## config.mk

```make
export PLATFORM = asap7
export DESIGN_NAME = pipeline_ctrl
export DESIGN_NICKNAME = d
export VERILOG_FILES = /design/src/rtl/pipeline_ctrl.sv
export SDC_FILE = /design/constraint.sdc
export NUM_CORES = 1
export LEC_CHECK = 0
export BUFFER_PORTS_ARGS = -buffer_cell BUFx2_ASAP7_75t_R
export CAP_MARGIN = 20
export CORE_MARGIN = 1
export CORE_UTILIZATION = 40
export CORNER = BC
export DETAILED_ROUTE_END_ITERATION = 16
export GPL_TIMING_DRIVEN = 1
export PLACE_DENSITY = 0.84
export SYNTH_ARGS = -nofsm -noshare
export SYNTH_HDL_FRONTEND = slang
export SYNTH_SLANG_ARGS = --single-unit
```

## constraint.sdc

```tcl
# times in ps, capacitances in fF
create_clock -name clk -period 160 [get_ports clk]
set_input_delay 0 -clock clk [delete_from_list [all_inputs] [get_ports clk]]
set_output_delay 0 -clock clk [all_outputs]
set_load 5 [all_outputs]
```

## src/rtl/pipeline_ctrl.sv

```systemverilog
// Hazard unit: operand forwarding, load-use stall, branch flush and data-memory wait sequencing.
// Optional performance counters are built only when PIPELINE_CTRL_PERF_CNT_EN is defined.
module pipeline_ctrl #(
    parameter int WIDTH    = 32,
    parameter int MEM_WAIT = 2
) (
    input  logic             clk,
    input  logic             rst,
    input  logic [4:0]       Rs1_D,
    input  logic [4:0]       Rs2_D,
    input  logic [4:0]       Rs1_E,
    input  logic [4:0]       Rs2_E,
    input  logic [4:0]       Rd_E,
    input  logic [4:0]       Rd_M,
    input  logic [4:0]       Rd_W,
    input  logic             regWrite_M,
    input  logic             regWrite_W,
    input  logic [1:0]       resultSrc_E,
    input  logic             PCsrc_E,
    input  logic             memAccess_M,
    output logic [1:0]       forwardA_E,
    output logic [1:0]       forwardB_E,
    output logic             stall_F,
    output logic             stall_D,
    output logic             stall_E,
    output logic             stall_M,
    output logic             flush_D,
    output logic             flush_E,
    output logic             flush_W,
    output logic [WIDTH-1:0] stallCnt,
    output logic [WIDTH-1:0] flushCnt
);

    // state | meaning
    // IDLE  | no access in flight; a new access stalls this cycle
    // WAIT  | access in flight, cnt = stall cycles still to go
    // DONE  | access completes, pipeline released for one cycle
    typedef enum logic [1:0] {S_IDLE, S_WAIT, S_DONE} state_t;

    localparam logic [3:0] WAIT_LOAD = 4'(MEM_WAIT - 1);

    state_t     state;
    logic [3:0] cnt;
    logic       mem_stall;
    logic       lw_stall;

    always_ff @(posedge clk) begin
        if (!rst) begin
            state <= S_IDLE;
            cnt   <= 4'd0;
        end else begin
            case (state)
                S_IDLE: begin
                    if (memAccess_M && MEM_WAIT >= 2) begin
                        state <= S_WAIT;
                        cnt   <= WAIT_LOAD;
                    end else if (memAccess_M && MEM_WAIT == 1) begin
                        state <= S_DONE;
                    end
                end
                S_WAIT: begin
                    if (cnt == 4'd1) state <= S_DONE;
                    else             cnt   <= cnt - 4'd1;
                end
                S_DONE:  state <= S_IDLE;
                default: state <= S_IDLE;
            endcase
        end
    end

    assign mem_stall = rst && ((state == S_IDLE && memAccess_M && MEM_WAIT != 0) ||
                               state == S_WAIT);

    assign lw_stall = resultSrc_E == 2'b01 && Rd_E != 5'd0 &&
                      (Rd_E == Rs1_D || Rd_E == Rs2_D);

    always_comb begin
        forwardA_E = 2'b00;
        forwardB_E = 2'b00;
        if (rst) begin
            if (regWrite_M && Rd_M != 5'd0 && Rd_M == Rs1_E)      forwardA_E = 2'b10;
            else if (regWrite_W && Rd_W != 5'd0 && Rd_W == Rs1_E) forwardA_E = 2'b01;
            if (regWrite_M && Rd_M != 5'd0 && Rd_M == Rs2_E)      forwardB_E = 2'b10;
            else if (regWrite_W && Rd_W != 5'd0 && Rd_W == Rs2_E) forwardB_E = 2'b01;
        end
    end

    // Memory wait dominates, then a taken branch, then the load-use bubble.
    always_comb begin
        stall_F = 1'b0;
        stall_D = 1'b0;
        stall_E = 1'b0;
        stall_M = 1'b0;
        flush_D = 1'b0;
        flush_E = 1'b0;
        flush_W = 1'b0;
        if (mem_stall) begin
            stall_F = 1'b1;
            stall_D = 1'b1;
            stall_E = 1'b1;
            stall_M = 1'b1;
            flush_W = 1'b1;
        end else if (rst && PCsrc_E) begin
            flush_D = 1'b1;
            flush_E = 1'b1;
        end else if (rst && lw_stall) begin
            stall_F = 1'b1;
            stall_D = 1'b1;
            flush_E = 1'b1;
        end
    end

`ifdef PIPELINE_CTRL_PERF_CNT_EN
    localparam logic [WIDTH-1:0] CNT_ONE = {{(WIDTH-1){1'b0}}, 1'b1};

    always_ff @(posedge clk) begin
        if (!rst) begin
            stallCnt <= '0;
            flushCnt <= '0;
        end else begin
            if (stall_F && stallCnt != '1) stallCnt <= stallCnt + CNT_ONE;
            if (flush_D && flushCnt != '1) flushCnt <= flushCnt + CNT_ONE;
        end
    end
`else
    assign stallCnt = '0;
    assign flushCnt = '0;
`endif

endmodule

```

==> key figures, run 1 <==
Status
  – Status: completed

Setup path
  – Worst Setup SP: state[0]
  – WP data required: roughly 160 ps
  – Worst Reg-to-Reg Cells: 4
  – Critical path type: register to output port
  – CP max stage delay: around 44 ps
  – Worst reg2reg endpoint: cnt[2]
  – Critical path depth: 4
  – WP data arrival: about 150 ps
  – R2r startpoint: cnt[1]
  – CP endpoint: stall_D
  – R2r setup slk: 20 ps
  – CP max FO: 5
  – CP max stage cell: DFFHQNx1
  – Nature of the critical path endpoint: output port
  – Worst-path cell chain: INVx2 -> OA21x2 -> AO32x1 -> BUFx2
  – CP top delay family: compound AO/OA/AOI/OAI gates
  – Nature of the critical path startpoint: register
  – Buf/Inv on CP: 2

Power
  – Lkg Pwr: 11.7 nW
  – Clk pwr share: about 14%
  – Sw Share: approximately 45%
  – Total power: about 0.32 mW
  – PwrDens: 16200 mW/mm2
  – Combinational share of power: ~63%
  – Seq pwr share: between 20 and 25%
  – Int Power: about 0.18 mW
  – VDD IR max: 4.32 mV
  – NetSw: 0.143 mW

Drt
  – DR WL M4: around 60 um
  – Routed Antenna Nets: 0
  – Per-cell routed wire length: between 1 and 1.5 um
  – Total number of vias: 1279
  – Final wirelength: around 360 um
  – M2 Wirelength: 93 um
  – DRT iter0 DRCs: 7
  – M3 WL: about 140 um
  – Pre-antenna DRT Iters: 2
  – # DRC: 0
  – Vias per std cell: 5.00

Timing
  – Skew final: 1.06 ps
  – Tmin final: between 150 and 200 ps
  – RSZ-0062 raised after global routing: no
  – Highest clock rate: ~6600 MHz
  – Final worst slack: 9.11 ps
  – Worst-Margin Slew: 42.5 ps
  – Setup Viol. Count Final: 0
  – Fin. Hold Viols: 0
  – Period Utilization, post-route: 94.3%
  – Max Transition Viols Final: 0
  – TNS Setup: 0 ps
  – Slew margin rel.: between 80% and 90%

Job
  – # Max-Cap Violations: 0

Global routing
  – GRT overflow: 0
  – Vias in the first global route: roughly 1.4k
  – Largest net degree at the start of global routing: 11
  – Total track usage: between 6 and 7%
  – First-pass GRT wire length: between 500 and 600 um

Placed design
  – IO Port Bufs: between 50 and 60
  – Placed cells: between 200 and 300
  – RD Place Congestion: 0.508
  – Setup WS pre-CTS: roughly 15 ps
  – Detail Placement HPWL: 345 um

Layout
  – Antenna diodes: 0
  – Share of layout cells above drive strength 1: approximately half
  – Fin cells: 256
  – NumNets Final: roughly 260
  – Syn-to-layout area delta: 19.8%
  – Total of fill cells in the finished design: between 200 and 250
  – Util after Layout: 50.1%

Floorplan
  – Die area: 71.1 um2
  – Initial Util: 41.9%
  – # IOs: approximately 120
  – Row cnt: 23
  – Die span in y: about 8.4 um
  – Die width: 8.43 um
  – Core area: between 30 and 40 um2

Synth
  – Register area share after synthesis: a little over a tenth
  – Distinct cells, synth: 26
  – #FFs+latches synth: 6
  – Syn Inst Count: approximately 160
  – Synthesis Warnings: 1
  – Mean Syn Cell Area: approximately 0.10 um2
  – Synth Cell Area: between 15 and 20 um2

Clock network
  – CTS tree: built
  – Worst-Skew Late Latency: 26 ps
  – Total CTS buffers: 3
  – Htree depth: 1
  – Root Buffer: BUFx2
  – CTS clk-pin slew, worst paths: between 9 and 10 ps
  – Clk sink count: 6
  – Clock Tree Buf Depth: 2

Hold path
  – Hold path startpoint: rst
  – Hold/Removal Path Class: primary input to register
==> worst min-delay path, stage by stage <==
cell,delay [ps]
BUFx2,10
BUFx2,19
OA21x2,15
==> worst min path at each step <==
stage | slack (ps) | cells after the start | endpoint
after floorplan | 15 | 1 | forwardB_E[1]
after global placement | 25 | 2 | cnt[1]
after detailed placement | 25 | 2 | state[1]
after CTS | 8 | 3 | cnt[1]
after global routing | 9 | 3 | cnt[1]
final | 8 | 3 | cnt[1]
==> power by group through the flow <==
stage          registers (mW)  logic, mW  clock network [mW]
6_report               0.0730      0.203              0.0453
5_1_grt                0.0734      0.210              0.0483
4_1_cts                0.0729      0.202              0.0462
3_5_place_dp           0.0743      0.201                   0
3_3_place_gp           0.0741      0.200                   0
2_1_floorplan          0.0735      0.195                   0
==> Yosys cell counts <==
cell type / n / area (um2)
BUFx2: 67 / 4.88
AND5x1: 3 / 0.350
NOR2x1: 4 / 0.350
OA211x2: 3 / 0.350
OR3x1: 1 / 0.0875
OAI21x1: 1 / 0.117
BUFx3: 1 / 0.0875
OR5x1: 5 / 0.583
INVx2: 1 / 0.0583
NAND2x1: 2 / 0.175
OR4x1: 1 / 0.102
XOR2x2: 14 / 2.25
DFFHQNx1: 6 / 1.75
AND3x1: 6 / 0.525
XOR2x1: 1 / 0.175
XNOR2x2: 16 / 2.57
INVx1: 8 / 0.350
AO21x1: 2 / 0.175
OR4x2: 1 / 0.117
AO32x1: 1 / 0.117
AND4x1: 2 / 0.204
NAND3x1: 1 / 0.160
AND4x2: 2 / 0.233
TIELOx1: 1 / 0.0437
OA21x2: 4 / 0.408
AND2x2: 4 / 0.350
==> area by class of cell <==
| type | count | area [um2] | area share [%] |
|---|---|---|---|
| Multi-Input combinational cell | 74 | 9.39 | 47.3 |
| Clock buffer | 3 | 0.219 | 1.10 |
| Timing Repair Buffer | 54 | 3.94 | 19.8 |
| Tie cell | 64 | 2.80 | 14.1 |
| Tap cell | 46 | 1.34 | 6.76 |
| Sequential cell | 6 | 1.75 | 8.82 |
| Inverter | 9 | 0.408 | 2.06 |
==> cell families (layout without fill, tap and decap cells) <==
family | Yosys count | in the layout | synth area share [%]
simple gates | 32 | 32 | 19.5
compound gates | 11 | 11 | 7.04
flops | 6 | 6 | 10.6
buf+inv | 77 | 66 | 32.5
xor+xnor | 31 | 31 | 30.1
other cells | 1 | 64 | 0.264
==> layout by cell type, fill, tap and decap left out, drive strengths merged <==
master / instances
AND4: 4
NOR2: 4
NAND3: 1
BUF: 57
AO21: 2
OAI21: 1
XOR2: 15
OR3: 1
XNOR2: 16
OA21: 4
AND3: 6
AO32: 1
INV: 9
OR4: 2
NAND2: 2
DFFHQN: 6
AND5: 3
OR5: 5
AND2: 4
OA211: 3
TIELO: 64
==> layer usage <==
metal  share of wire [%]  track usage, %
M2                    26            9.46
M3                    40            11.4
M4                    17            5.82
M5                    17            5.29
M6                     0               0
M7                     0               0
==> state kept, by name (all words and copies together) (netlist names) <==
signal	count
state	2
cnt	4
==> repair_timing <==
item	4_1_cts	5_1_grt
setup buffers	0	0
hold buffers	1	0
gates resized for setup	0	0
hold endpoints to repair	2	0
==> per-stage QoR <==
step           hold slack [ps]  cell area (um2)
6_report                  7.99             19.8
5_1_grt                   8.55             19.8
4_1_cts                   7.67             19.8
3_5_place_dp              24.7             19.6
3_3_place_gp              24.6             19.6
2_1_floorplan             15.2             19.3
Power figures use the tool's default switching activity.
==> run 2: changes to the inputs <==
- SETUP_SLACK_MARGIN: unset -> 50.0
==> key figures, run 2 (synthesized netlist as in run 1, its figures left out) <==
Status
  – Status: completed (unchanged)

Drt
  – DRT iter0 DRCs: 10 (was 7)
  – Vias per std cell: 4.84 (was 5.00)
  – Routed Antenna Nets: 0 (unchanged)
  – Total number of vias: 1278 (was 1279)
  – M2 Wirelength: 104 um (was 93 um)
  – M3 WL: 175 um (was 143 um)
  – DR WL M4: 62 um (was 61 um)
  – Final wirelength: 409 um (was 360 um)
  – DR top layer: M5 (unchanged)
  – Pre-antenna DRT Iters: 3 (was 2)
  – # DRC: 0 (unchanged)
  – Per-cell routed wire length: 1.55 um (was 1.41 um)

Global routing
  – Vias in the first global route: 1391 (was 1422)
  – Total track usage: 6.74% (was 6.36%)
  – Largest net degree at the start of global routing: 10 (was 11)
  – First-pass GRT wire length: 589 um (was 572 um)
  – GRT overflow: 0 (unchanged)

Layout
  – Reg with most FFs: cnt (unchanged)
  – Syn-to-layout area delta: 36.6% (was 19.8%)
  – Total of fill cells in the finished design: 219 (was 228)
  – Post-route cell area: 22.6 um2 (was 19.8 um2)
  – Max FFs per register: 4 (unchanged)
  – Antenna diodes: 0 (unchanged)
  – Most frequent cells in the layout: TIELOx1, BUFx2, XNOR2x2 (unchanged)
  – Fin cells: 264 (was 256)
  – Share of layout cells above drive strength 1: 53.7% (was 48.6%)
  – Top Registers: cnt x4, state x2 (unchanged)
  – NumNets Final: 262 (was 255)
  – Commonest non-fill, non-tap cell in the layout: TIELOx1 (unchanged)

Power
  – PwrDens: 16100 mW/mm2 (was 16200 mW/mm2)
  – Lkg Pwr: 14.9 nW (was 11.7 nW)
  – VDD IR max: 4.62 mV (was 4.32 mV)

Floorplan
  – Die span in y: 8.43 um (unchanged)
  – Die area: 71.1 um2 (unchanged)
  – Initial Util: 41.9% (unchanged)
  – Core area: 39.6 um2 (unchanged)
  – Row cnt: 23 (unchanged)
  – Die width: 8.43 um (unchanged)
  – # IOs: 118 (unchanged)

Timing
  – Skew final: 1.50 ps (was 1.06 ps)
  – Period Utilization, post-route: 93.0% (was 94.3%)
  – Highest clock rate: 6720 MHz (was 6630 MHz)
  – TNS Setup: 0 ps (unchanged)
  – Tmin final: 149 ps (was 151 ps)
  – Fin. Hold Viols: 0 (unchanged)
  – Max Transition Viols Final: 0 (unchanged)
  – Worst-Margin Slew: 37.7 ps (was 42.5 ps)
  – Final hold slack: 7.83 ps (was 7.99 ps)
  – Setup Viol. Count Final: 0 (unchanged)
  – Slew margin rel.: 88.2% (was 86.7%)
  – RSZ-0062 raised after global routing: yes (was no)

Clock network
  – Htree depth: 1 (unchanged)
  – Clock Tree Buf Depth: 2 (unchanged)
  – Clk sink count: 6 (unchanged)
  – Worst-Skew Late Latency: 27 ps (was 26 ps)
  – CTS clk-pin slew, worst paths: 11 ps (was 10 ps)
  – Root Buffer: BUFx2 (unchanged)
  – CTS tree: built (unchanged)
  – Total CTS buffers: 3 (unchanged)

Setup path
  – CP top delay family: compound AO/OA/AOI/OAI gates (unchanged)
  – Nature of the critical path endpoint: output port (unchanged)
  – Worst-path cell chain: BUFx6f -> OA21x2 -> AO32x2 -> BUFx6f (was INVx2 -> OA21x2 -> AO32x1 -> BUFx2)
  – WP data arrival: 149 ps (was 151 ps)
  – Crit-path most repeated cell: BUFx6f
  – Buf/Inv on CP: 2 (unchanged)
  – CP max FO: 3 (was 5)
  – CP max stage delay: 43 ps (was 44 ps)
  – Critical path type: register to output port (unchanged)
  – CP max stage cell: DFFHQNx2 (was DFFHQNx1)
  – WP data required: 160 ps (about the same)
  – Nature of the critical path startpoint: register (unchanged)

Hold path
  – Hold/Removal Path Class: primary input to register (unchanged)

Placed design
  – DP Area: 19.8 um2 (was 19.6 um2)
  – IO Port Bufs: 53 (unchanged)
  – Placed cells: 253 (was 252)
  – RD Place Congestion: 0.520 (was 0.508)
  – Detail Placement HPWL: 345 um (about the same)

Job
  – # Max-Cap Violations: 0 (unchanged)
[run 2: through the flow]
stage | power (mW) | util (%) | setup slack (ps)
floorplan | 0.271 | - | 18.5
global placement | 0.276 | 50.0 | 17.0
detailed placement | 0.277 | 50.0 | 15.4
CTS | 0.354 | 55.1 | 11.5
global route | 0.376 | 57.2 | 6.75
finish | 0.364 | 57.2 | 11.3
[run 2: layout make-up]
cell class / instances / area, um2 / area share (%)
flip-flops and latches: 6 / 1.76 / 7.80
inverters: 9 / 0.423 / 1.87
well taps: 46 / 1.34 / 5.93
tie cells: 64 / 2.80 / 12.4
repair buffers: 61 / 6.07 / 26.8
clock buffers: 4 / 0.292 / 1.29
multi-input cells: 74 / 9.94 / 43.9
[run 2: repair_timing]
item,CTS,global route
endpoints found under the setup margin,17,17
setup buffers,5,1
hold buffers,1,0
resized for setup,47,14
hold endpoints to repair,2,0
pin swaps,13,14
[run 2: routing by layer]
layer,vias to the layer above,track usage [%]
M7,-,0
M6,0,0
M5,0,6.36
M4,74,5.52
M3,134,12.4
M2,560,9.67
M1,510,-
[run 2: final timing paths]
path / from / to / slack, ps / cells after the start
worst max-delay path: state[1] / stall_F / 11 / 4
worst min-delay path: rst / cnt[0] / 8 / 2
worst max register to register: cnt[0] / cnt[2] / 18 / 4
worst min register to register: cnt[2] / cnt[3] / 54 / 2
[run 2: power by group]
group | total, mW | switching [mW] | leakage [nW] | internal (mW)
Combinational | 0.236 | 0.124 | 13.7 | 0.112
Sequential | 0.0723 | 0.00668 | 1.01 | 0.0656
Clock | 0.0559 | 0.0231 | 0.174 | 0.0328
==> run 3: changes to the inputs <==
- ABC_CLOCK_PERIOD_IN_PS: unset -> 130
- CORE_UTILIZATION: 40 -> 36
- GPL_TIMING_DRIVEN: 1 -> 0
- PLACE_DENSITY: 0.84 -> 0.8
- clock period: 160 -> 130 ps (I/O delays scaled with it)
==> key figures, run 3 (synthesized netlist as in run 1, its figures left out) <==
Clock network
  – CTS tree: built (unchanged)
  – Total CTS buffers: 3 (unchanged)
  – CTS clk-pin slew, worst paths: 9 ps (was 11 ps)
  – Worst-Skew Late Latency: 28 ps (was 27 ps)
  – Htree depth: 1 (unchanged)
  – Clk sink count: 6 (unchanged)
  – Clock Tree Buf Depth: 2 (unchanged)
  – Root Buffer: BUFx2 (unchanged)

Layout
  – Commonest non-fill, non-tap cell in the layout: BUFx2 (was TIELOx1)
  – Antenna diodes: 0 (unchanged)
  – Syn-to-layout area delta: 73.5% (was 36.6%)
  – Share of layout cells above drive strength 1: 65.2% (was 53.7%)
  – Max FFs per register: 4 (unchanged)
  – Total of fill cells in the finished design: 222 (was 219)
  – Util after Layout: 65.7% (was 57.2%)
  – Most frequent cells in the layout: BUFx2, TIELOx1, BUFx6f (was TIELOx1, BUFx2, XNOR2x2)
  – Top Registers: cnt x4, state x2 (unchanged)
  – NumNets Final: 331 (was 262)
  – Reg with most FFs: cnt (unchanged)
  – Fin cells: 335 (was 264)

Placed design
  – Detail Placement HPWL: 371 um (was 345 um)
  – RD Place Congestion: 0.496 (was 0.520)
  – Placed cells: 321 (was 253)
  – IO Port Bufs: 52 (was 53)

Drt
  – Vias per std cell: 4.65 (was 4.84)
  – Total number of vias: 1557 (was 1278)
  – Routed Antenna Nets: 0 (unchanged)
  – Per-cell routed wire length: 1.34 um (was 1.55 um)
  – Pre-antenna DRT Iters: 2 (was 3)
  – DRT iter0 DRCs: 8 (was 10)
  – Final wirelength: 448 um (was 409 um)
  – # DRC: 0 (unchanged)

Global routing
  – Largest net degree at the start of global routing: 10 (unchanged)
  – Total track usage: 6.83% (was 6.74%)
  – Busiest grt layer: M3 (unchanged)
  – First-pass GRT wire length: 677 um (was 589 um)
  – M3 GRT Util: 13.4% (was 12.4%)
  – GR Util M4: 4.88% (was 5.52%)
  – GRT overflow: 0 (unchanged)
  – M2 Track Usage GR: 10.5% (was 9.67%)
  – Vias in the first global route: 1586 (was 1391)

Setup path
  – Nature of the critical path endpoint: output port (unchanged)
  – Critical path type: register to output port (unchanged)
  – R2r startpoint: state[1] (was cnt[0])
  – WP data arrival: 158 ps (was 149 ps)
  – Nature of the critical path startpoint: register (unchanged)
  – WP data required: 130 ps (was 160 ps)
  – Worst Setup SP: state[0] (was state[1])
  – CP max FO: 3 (unchanged)

Power
  – Total power: 0.512 mW (was 0.364 mW)
  – Clk pwr share: 13.5% (was 15.4%)
  – Lkg Pwr: 20.9 nW (was 14.9 nW)
  – Sw Share: 39.2% (was 42.2%)
  – Seq pwr share: 17.7% (was 19.9%)
  – Combinational share of power: 68.8% (was 64.8%)
  – NetSw: 0.201 mW (was 0.154 mW)
  – VDD IR max: 2.82 mV (was 4.62 mV)
  – Int Power: 0.311 mW (was 0.210 mW)
  – PwrDens: 17800 mW/mm2 (was 16100 mW/mm2)

Floorplan
  – Die span in y: 8.78 um (was 8.43 um)
  – Die width: 8.78 um (was 8.43 um)
  – # IOs: 118 (unchanged)
  – Die area: 77.1 um2 (was 71.1 um2)
  – Core area: 43.7 um2 (was 39.6 um2)
  – Initial Util: 37.9% (was 41.9%)
  – Row cnt: 24 (was 23)

Status
  – Failing checks: setup timing
  – Status: finished, violations left (was completed)

Timing
  – Slew margin rel.: 88.7% (was 88.2%)
  – Fin. Hold Viols: 0 (unchanged)
  – Setup Viol. Count Final: 13 (was 0)
  – Final hold slack: 4.13 ps (was 7.83 ps)
  – Max Transition Viols Final: 0 (unchanged)
  – Skew final: 2.20 ps (was 1.50 ps)
  – Final worst slack: -28.0 ps (was 11.3 ps)
  – TNS Setup: -183 ps (was 0 ps)
  – Period Utilization, post-route: 122%
  – Highest clock rate: 6330 MHz
  – Worst-Margin Slew: 36.3 ps (was 37.7 ps)
  – Tmin final: 158 ps
  – RSZ-0062 raised after global routing: yes (unchanged)

Job
  – # Max-Cap Violations: 0 (unchanged)

Hold path
  – Hold/Removal Path Class: primary input to register (unchanged)
  – Hold path startpoint: rst (unchanged)
-- run 3: cell count changes in the layout (fill, tap and decap cells not counted), sizes merged --
| cell | before | now |
|---|---|---|
| BUF | 65 | 134 |
-- run 3: cell type report --
type	instances	area (um2)	share of cell area, %
well taps	48	1.40	4.87
tie cells	64	2.80	9.74
inverters	9	0.423	1.47
repair buffers	62	6.91	24.0
plain buffers	68	5.19	18.1
flip-flops and latches	6	1.78	6.19
multi-input cells	74	9.94	34.6
clock buffers	4	0.292	1.01
-- run 3: metrics by stage --
stage	setup WS, ps	instance area (um2)
after floorplan	-11.5	19.7
after global placement	-15.2	24.9
after detailed placement	-14.9	24.9
after CTS	-27.0	27.9
after global routing	-33.7	28.7
final	-28.0	28.7
-- run 3: worst paths after layout --
check / endpoint / slack, ps / depth (start not counted)
worst max-delay path: stall_F / -28 / 5
worst min-delay path: cnt[0] / 4 / 2
worst max register to register: cnt[2] / -19 / 5
worst min register to register: cnt[3] / 54 / 2
-- run 3: power groups by stage --
stage	logic, mW	registers [mW]	clock network [mW]
after CTS	0.335	0.0905	0.0690
after detailed placement	0.299	0.0915	0
after floorplan	0.245	0.0906	0
after global placement	0.298	0.0914	0
after global routing	0.364	0.0911	0.0724
final	0.352	0.0904	0.0693
-- run 3: metal layers --
layer  up-vias  wire [um]
M2         679        116
M4          81         68
M1         648          -
M5           0         59
M6           0          0
M7           -          0
M3         149        203
-- run 3: timing repair --
item | in CTS | in global routing
pin swaps | 20 | 12
setup buffers | 5 | 4
resized for setup | 67 | 13
hold buffers | 1 | 0
hold endpoints to repair | 2 | 0
setup endpoints to repair | 17 | 17
-- run 3: critical path: stages (launching register included) --
cell and delay [ps]:
DFFHQNx1 44, INVx2 9, OA21x2 21, AO32x2 30, BUFx6f 14, BUFx6f 13
